File: config.mk
export PLATFORM = ihp-sg13g2
export DESIGN_NAME = frame_header_gen
export DESIGN_NICKNAME = d
export VERILOG_FILES = /design/src/rtl/frame_header_gen.sv
export SDC_FILE = /design/constraint.sdc
export NUM_CORES = 2
export LEC_CHECK = 0
export ABC_AREA = 1
export BUFFER_PORTS_ARGS = -buffer_cell sg13g2_buf_2
export CAP_MARGIN = 10
export CORE_MARGIN = 25
export CORE_UTILIZATION = 55
export DETAILED_ROUTE_END_ITERATION = 6
export PLACE_DENSITY = 0.93
export SLEW_MARGIN = 40
export SYNTH_ARGS = -nofsm -noshare
export SYNTH_HDL_FRONTEND = slang
export SYNTH_SLANG_ARGS = --single-unit
File: constraint.sdc
create_clock -name clock -period 2 [get_ports clock]
set_clock_uncertainty 0.2 [all_clocks]
set_input_delay 0.2 -clock clock [delete_from_list [all_inputs] [get_ports clock]]
set_output_delay 0.2 -clock clock [all_outputs]
set_load 0.05 [all_outputs]
File: src/rtl/frame_header_gen.sv
// Streams a complete ProRes frame header into the bit packer as (val, size_of_bit)
// beats: 23 fixed fields, then the optional luma and chroma quantisation matrices.
// One header is produced per accepted start. The beat stream honours out_ready, and
// flush_bit marks the last beat.
//
// Ports
//   clock, reset_n              clock, asynchronous active-low reset
//   start                       request one header (accepted in IDLE only)
//   frame_size .. alpha_*       header field values, captured when start is accepted
//   load_luma/chroma_qmat       include the luma / chroma matrix
//   y_qmat, c_qmat              matrices, entry k at bits [8k+7:8k]
//   out_ready                   downstream accepts the current beat
//   output_enable               beat valid
//   val, size_of_bit            field value (right-justified) and field length in bits
//   flush_bit                   final beat of the header
//   busy, done                  header in progress / one-cycle completion pulse
module frame_header_gen #(
    parameter int unsigned VAL_W         = 64,
    parameter int unsigned QMAT_PER_BEAT = 1,
    parameter logic [31:0] ENCODER_ID    = 32'h4c617663
) (
    input  logic             clock,
    input  logic             reset_n,
    input  logic             start,
    input  logic [31:0]      frame_size,
    input  logic [15:0]      horizontal,
    input  logic [15:0]      vertical,
    input  logic [1:0]       chroma_format,
    input  logic [1:0]       interlace_mode,
    input  logic [3:0]       aspect_ratio_information,
    input  logic [3:0]       frame_rate_code,
    input  logic [7:0]       color_primaries,
    input  logic [7:0]       transfer_characteristic,
    input  logic [7:0]       matrix_coefficients,
    input  logic [3:0]       alpha_channel_type,
    input  logic             load_luma_qmat,
    input  logic             load_chroma_qmat,
    input  logic [511:0]     y_qmat,
    input  logic [511:0]     c_qmat,
    input  logic             out_ready,
    output logic             output_enable,
    output logic [VAL_W-1:0] val,
    output logic [VAL_W-1:0] size_of_bit,
    output logic             flush_bit,
    output logic             busy,
    output logic             done
);

    localparam int unsigned IDX_W     = 6;
    localparam int unsigned FIELD_CNT = 23;
    localparam int unsigned MAT_BEATS = 64 / QMAT_PER_BEAT;
    localparam logic [IDX_W-1:0] LAST_FIELD = IDX_W'(FIELD_CNT - 1);
    localparam logic [IDX_W-1:0] LAST_MAT   = IDX_W'(MAT_BEATS - 1);

    typedef enum logic [2:0] {IDLE, FIELDS, LUMA, CHROMA, DONE} state_t;

    typedef struct packed {
        logic [31:0]  frame_size;
        logic [15:0]  horizontal;
        logic [15:0]  vertical;
        logic [1:0]   chroma_format;
        logic [1:0]   interlace_mode;
        logic [3:0]   aspect;
        logic [3:0]   frame_rate;
        logic [7:0]   primaries;
        logic [7:0]   transfer;
        logic [7:0]   matrix;
        logic [3:0]   alpha;
        logic         load_luma;
        logic         load_chroma;
        logic [511:0] y_qmat;
        logic [511:0] c_qmat;
    } hdr_cfg_t;

    typedef struct packed {
        logic [VAL_W-1:0] val;
        logic [VAL_W-1:0] size;
    } beat_t;

    // Fixed header field i of configuration c.
    function automatic beat_t field_beat(input hdr_cfg_t c, input logic [IDX_W-1:0] i);
        beat_t       b;
        logic [31:0] v;
        logic [5:0]  sz;
        logic [15:0] hdr;
        hdr = 16'd20 + (c.load_luma ? 16'd64 : 16'd0) + (c.load_chroma ? 16'd64 : 16'd0);
        v   = '0;
        sz  = '0;
        case (i)
            6'd0:  begin v = c.frame_size;           sz = 6'd32; end
            6'd1:  begin v = 32'h69637066;           sz = 6'd32; end
            6'd2:  begin v = 32'(hdr);               sz = 6'd16; end
            6'd3:  sz = 6'd8;
            6'd4:  sz = 6'd8;
            6'd5:  begin v = ENCODER_ID;             sz = 6'd32; end
            6'd6:  begin v = 32'(c.horizontal);      sz = 6'd16; end
            6'd7:  begin v = 32'(c.vertical);        sz = 6'd16; end
            6'd8:  begin v = 32'(c.chroma_format);   sz = 6'd2;  end
            6'd9:  sz = 6'd2;
            6'd10: begin v = 32'(c.interlace_mode);  sz = 6'd2;  end
            6'd11: sz = 6'd2;
            6'd12: begin v = 32'(c.aspect);          sz = 6'd4;  end
            6'd13: begin v = 32'(c.frame_rate);      sz = 6'd4;  end
            6'd14: begin v = 32'(c.primaries);       sz = 6'd8;  end
            6'd15: begin v = 32'(c.transfer);        sz = 6'd8;  end
            6'd16: begin v = 32'(c.matrix);          sz = 6'd8;  end
            6'd17: begin v = 32'd4;                  sz = 6'd4;  end
            6'd18: begin v = 32'(c.alpha);           sz = 6'd4;  end
            6'd19: sz = 6'd8;
            6'd20: sz = 6'd6;
            6'd21: begin v = 32'(c.load_luma);       sz = 6'd1;  end
            6'd22: begin v = 32'(c.load_chroma);     sz = 6'd1;  end
            default: ;
        endcase
        b.val  = VAL_W'(v);
        b.size = VAL_W'(sz);
        return b;
    endfunction

    // Matrix beat j: entries j*N .. j*N+N-1, lowest index in the top byte.
    function automatic beat_t mat_beat(input logic [511:0] q, input logic [IDX_W-1:0] j);
        beat_t            b;
        logic [VAL_W-1:0] v;
        logic [8:0]       bit_lo;
        v = '0;
        for (int unsigned m = 0; m < QMAT_PER_BEAT; m++) begin
            bit_lo = 9'(8 * (32'(j) * QMAT_PER_BEAT + m));
            v = (v << 8) | VAL_W'(q[bit_lo +: 8]);
        end
        b.val  = v;
        b.size = VAL_W'(8 * QMAT_PER_BEAT);
        return b;
    endfunction

    state_t           state_q, state_d;
    logic [IDX_W-1:0] idx_q, idx_d, idx_inc;
    hdr_cfg_t         cfg_q, cfg_d, cfg_in;
    logic             oe_q, oe_d, flush_q, flush_d, busy_q, busy_d, done_q, done_d;
    logic [VAL_W-1:0] val_q, val_d, size_q, size_d;
    logic             fire, load, finish;
    beat_t            nxt;

    assign cfg_in = '{frame_size: frame_size, horizontal: horizontal, vertical: vertical,
                      chroma_format: chroma_format, interlace_mode: interlace_mode,
                      aspect: aspect_ratio_information, frame_rate: frame_rate_code,
                      primaries: color_primaries, transfer: transfer_characteristic,
                      matrix: matrix_coefficients, alpha: alpha_channel_type,
                      load_luma: load_luma_qmat, load_chroma: load_chroma_qmat,
                      y_qmat: y_qmat, c_qmat: c_qmat};

    // State, shadow configuration and output registers.
    always_ff @(posedge clock or negedge reset_n) begin
        if (!reset_n) begin
            state_q <= IDLE;
            idx_q   <= '0;
            cfg_q   <= '0;
            oe_q    <= 1'b0;
            val_q   <= '0;
            size_q  <= '0;
            flush_q <= 1'b0;
            busy_q  <= 1'b0;
            done_q  <= 1'b0;
        end else begin
            state_q <= state_d;
            idx_q   <= idx_d;
            cfg_q   <= cfg_d;
            oe_q    <= oe_d;
            val_q   <= val_d;
            size_q  <= size_d;
            flush_q <= flush_d;
            busy_q  <= busy_d;
            done_q  <= done_d;
        end
    end

    // Next state and next beat; a new beat is loaded only on a transfer.
    always_comb begin
        state_d = state_q;
        idx_d   = idx_q;
        cfg_d   = cfg_q;
        oe_d    = oe_q;
        val_d   = val_q;
        size_d  = size_q;
        flush_d = flush_q;
        busy_d  = busy_q;
        done_d  = 1'b0;
        nxt     = '0;
        load    = 1'b0;
        finish  = 1'b0;
        fire    = oe_q && out_ready;
        idx_inc = idx_q + 6'd1;

        case (state_q)
            IDLE: begin
                if (start) begin
                    cfg_d   = cfg_in;
                    state_d = FIELDS;
                    idx_d   = '0;
                    nxt     = field_beat(cfg_in, '0);
                    load    = 1'b1;
                    flush_d = 1'b0;
                end
            end
            FIELDS: begin
                if (fire) begin
                    if (idx_q == LAST_FIELD) begin
                        idx_d = '0;
                        if (cfg_q.load_luma) begin
                            state_d = LUMA;
                            nxt     = mat_beat(cfg_q.y_qmat, '0);
                            load    = 1'b1;
                            flush_d = 1'b0;
                        end else if (cfg_q.load_chroma) begin
                            state_d = CHROMA;
                            nxt     = mat_beat(cfg_q.c_qmat, '0);
                            load    = 1'b1;
                            flush_d = 1'b0;
                        end else begin
                            finish = 1'b1;
                        end
                    end else begin
                        idx_d   = idx_inc;
                        nxt     = field_beat(cfg_q, idx_inc);
                        load    = 1'b1;
                        flush_d = (idx_inc == LAST_FIELD) && !cfg_q.load_luma && !cfg_q.load_chroma;
                    end
                end
            end
            LUMA: begin
                if (fire) begin
                    if (idx_q == LAST_MAT) begin
                        idx_d = '0;
                        if (cfg_q.load_chroma) begin
                            state_d = CHROMA;
                            nxt     = mat_beat(cfg_q.c_qmat, '0);
                            load    = 1'b1;
                            flush_d = 1'b0;
                        end else begin
                            finish = 1'b1;
                        end
                    end else begin
                        idx_d   = idx_inc;
                        nxt     = mat_beat(cfg_q.y_qmat, idx_inc);
                        load    = 1'b1;
                        flush_d = (idx_inc == LAST_MAT) && !cfg_q.load_chroma;
                    end
                end
            end
            CHROMA: begin
                if (fire) begin
                    if (idx_q == LAST_MAT) begin
                        idx_d  = '0;
                        finish = 1'b1;
                    end else begin
                        idx_d   = idx_inc;
                        nxt     = mat_beat(cfg_q.c_qmat, idx_inc);
                        load    = 1'b1;
                        flush_d = (idx_inc == LAST_MAT);
                    end
                end
            end
            DONE: begin
                state_d = IDLE;
            end
            default: state_d = IDLE;
        endcase

        if (load) begin
            oe_d   = 1'b1;
            busy_d = 1'b1;
            val_d  = nxt.val;
            size_d = nxt.size;
        end
        if (finish) begin
            state_d = DONE;
            oe_d    = 1'b0;
            busy_d  = 1'b0;
            done_d  = 1'b1;
            val_d   = '0;
            size_d  = '0;
            flush_d = 1'b0;
        end
    end

    assign output_enable = oe_q;
    assign val           = val_q;
    assign size_of_bit   = size_q;
    assign flush_bit     = flush_q;
    assign busy          = busy_q;
    assign done          = done_q;

endmodule

==> metrics.md <==
| Metric | Value |
|---|---|
| Run status | finished with violations |
| Failing checks | fanout limit, setup timing |
| Core box area | 178000 um2 |
| Sequential cell area fraction in the yosys report | 0.583 |
| Count of routing violations after the opening detailed-route iteration | 13400 |
| Count of standard-cell rows | 111 |
| Tapcells inserted | 0 |
| Antenna violations before repair | 18 |
| Critical-path maximum fanout | 8 |
| Number of design rule violations left after detail routing | 0 |
| Max transition margin | 0.850 |
| Clock tree from TritonCTS | built |
| Time the worst path needs with I/O delays and setup | 2350 ps |
| Post-synthesis instance area | 99200 um2 |
| Post-placement cell area | 117000 um2 |
| Slew at the pin with the worst max-slew slack | 376 ps |
| Req. time, crit path | 2110 ps |
| Drt total wl | 537000 um |
| Post-route cell area | 148000 um2 |
| Synth unique cells | 31 |
| Root Buffer Master | sg13g2_buf_16 |
| Average wire per cell in the routed design | 65.0 um |
| Number of buffers inserted during clock tree synthesis | 197 |
| Ranking of synthesized cells by area | sg13g2_dfrbpq_1 58%, sg13g2_mux2_1 17%, sg13g2_nand2_1 5.8%, sg13g2_a22oi_1 4.4%, sg13g2_o21ai_1 2.8% |
| Pin count of the biggest net entering global routing | 17 |
| H-tree Lvls | 5 |
| Maximum clock frequency | 426 MHz |
| Top flip-flop cell by instance count after synthesis | sg13g2_dfrbpq_1 |
| RSZ-0062 raised after global routing | yes |
| Top-area cell type share of the netlist area | 0.583 |
| Final worst-path cycle share | 1.17 |
| Antenna Violating Nets Remaining | 0 |
| Maximum VDD drop | 20000 uV |
| Library cell with the largest summed area after synthesis | sg13g2_dfrbpq_1 |
| Avg Synthesized Cell Area | 19.8 um2 |
| Number of max-fanout violations in the final report | 1 |
| Max cap viols | 0 |
| Grt total ovfl | 0 |
| Post-synth top cells | 1180 x sg13g2_dfrbpq_1, 922 x sg13g2_mux2_1, 790 x sg13g2_nand2_1 |
| CP startpoint kind | flop |
| Vias after detailed routing | 70600 |
| Final Wtd Congestion | 0.643 |
| Number of max-slew violations in the final report | 0 |
| DP Wirelength | 276000 um |
| Worst setup slack after placement | -486 ps |
| Overall track demand over capacity in global routing | 0.279 |
| Drt via density | 8.55 |
| Final layout net count | 9366 |
| Worst min-delay path category | reg -> reg |
| Leakage power | 3790 nW |
| Worst-case clock buffer depth | 4 |
| DR WL Metal3 | 180000 um |
| Area growth from synthesis to layout | 49.0% |
| Metal2 Routed Length | 205000 um |
| Most repeated cell in the gate-level netlist after synthesis | sg13g2_dfrbpq_1 |
| Number of filler cells placed in the layout | 4540 |
| Count of final setup violators | 38 |
| Horizontal extent of the die | 475 um |
| YS warnings | 1 |
| Crit path DAT | 2460 ps |
| CP endpoint kind | flop |
| CTS clock-pin slew for the worst setup and hold paths | 30 ps |
| Fraction of layout instances using a drive strength above 1 | 0.258 |
| Number of global-route vias before repair | 62300 |
| Boundary Pins | 1266 |
| First-pass GRT wire length | 668000 um |
| Wire length on Metal4 | 141000 um |
| Clk Latency, worst-skew pair | 440 ps |
| Final worst-path setup slack | -349 ps |
| Count of TritonRoute iterations in the first routing pass | 7 |
| Worst setup path category | reg -> reg |
| CTS sink cnt | 1180 |
| Highest Signal Layer | Metal5 |
| Die Footprint | 225000 um2 |
| Cell count after synthesis | 5014 |
| Count of input and output buffers | 1175 |
| Die Ht | 475 um |
| Power Density | 825 nW/um2 |
| Initial cell density of the core | 0.557 |
| Register bit total from synthesis | 1180 |
| Total count of hold-check failures in the final report | 0 |
==> per-layer routing <==
metal   track usage  up-vias
Metal2        0.644    32900
Metal3        0.344    11400
Metal4        0.174     1754
Metal1            -    24500
Metal5      0.00337        -
==> sequential cells by signal, summed over array words and instances, names as in the netlist <==
register / flops
state_q: 3
idx_q: 6
busy: 1
done: 1
size_of_bit: 6
cfg_q: 1130
val: 32
flush_bit: 1
==> path summary, 6_finish.rpt <==
kind                                  from          to  slack (ps)  cells after the start
worst max-delay path              idx_q[0]      val[1]        -350                     17
worst min-delay path            cfg_q[301]  cfg_q[301]         110                      2
worst max register to register    idx_q[0]      val[1]        -350                     17
worst min register to register  cfg_q[301]  cfg_q[301]         110                      2
max in group asynchronous          reset_n  cfg_q[265]         -40                      9
min in group asynchronous          reset_n  cfg_q[903]         490                      3
==> cell usage in the layout, fill, tap and decap left out, types with 28 or more instances in the layout <==
cell / Yosys / final
sg13g2_a21oi_2: 1 / 35
sg13g2_dlygate4sd3_1: 0 / 1133
sg13g2_buf_2: 112 / 1378
sg13g2_buf_8: 19 / 152
sg13g2_a22oi_1: 401 / 401
sg13g2_buf_1: 241 / 587
sg13g2_buf_4: 73 / 90
sg13g2_a21oi_1: 177 / 143
sg13g2_inv_1: 240 / 234
sg13g2_nand2_1: 790 / 700
sg13g2_nor2b_1: 39 / 28
sg13g2_nand2_2: 9 / 99
sg13g2_mux2_1: 922 / 922
sg13g2_o21ai_1: 307 / 307
sg13g2_buf_16: 0 / 244
sg13g2_nor2_2: 11 / 72
sg13g2_nor2_1: 300 / 239
sg13g2_tielo: 1 / 90
sg13g2_dfrbpq_1: 1180 / 1178
sg13g2_nand3_1: 98 / 98
==> where the power goes <==
| part | total [W] | internal, W | switching (W) |
|---|---|---|---|
| registers | 0.0561 | 0.0480 | 0.00807 |
| clock network | 0.0246 | 0.0152 | 0.00938 |
| logic | 0.0412 | 0.0174 | 0.0238 |
| total | 0.122 | 0.0807 | 0.0413 |
==> area by class of cell <==
| class | instances | area, um2 | area share |
|---|---|---|---|
| Tie cell | 90 | 653 | 0.00442 |
| Clock inverter | 1 | 10.9 | 0.0000736 |
| Sequential cell | 1180 | 57800 | 0.391 |
| Antenna cell | 17 | 92.5 | 0.000626 |
| Timing Repair Buffer | 3375 | 41700 | 0.282 |
| Clock buffer | 209 | 9480 | 0.0641 |
| Inverter | 249 | 1430 | 0.00964 |
| Multi-Input combinational cell | 3139 | 36700 | 0.248 |
==> timing repair <==
item | CTS | global route
pin swaps | 64 | 91
hold buffers | 1132 | 1
endpoints found under the setup margin | 46 | 408
setup buffers | 27 | 41
gates resized for setup | 211 | 223
endpoints found under the hold margin | 1166 | 2
==> critical path, stage by stage, from the launching register on <==
cell and delay [ps]:
sg13g2_dfrbpq_2 210, sg13g2_buf_8 90, sg13g2_buf_8 70, sg13g2_nor2_2 100, sg13g2_buf_8 110, sg13g2_buf_8 80, sg13g2_buf_8 100, sg13g2_buf_4 150
sg13g2_buf_1 150, sg13g2_a22oi_1 140, sg13g2_nand2_1 100, sg13g2_a22oi_1 130, sg13g2_nand2_1 100, sg13g2_nand3_1 170, sg13g2_buf_4 140, sg13g2_a21oi_2 70
sg13g2_nor2_2 50, sg13g2_nand2_1 40
==> cell families after synthesis <==
family	share of synthesized area
AOI/OAI and AO/OA	0.0901
buffers and inverters	0.0571
DFF	0.583
muxes	0.169
other	0.0000731
and+or+nand+nor	0.102
==> per-stage QoR <==
step	total power [W]	utilization	setup TNS, ps	cells	hold slack (ps)
after global routing	0.122	0.831	-6030	8257	27.4
after floorplan	0.0693	-	0	5103	76.7
final	0.122	0.831	-3910	8260	109
after global placement	0.0815	0.657	-3470	6838	83.7
after CTS	0.110	0.822	-486	8204	0.794
after detailed placement	0.0834	0.657	-5430	6844	83.8
Power figures use the tool's default switching activity.
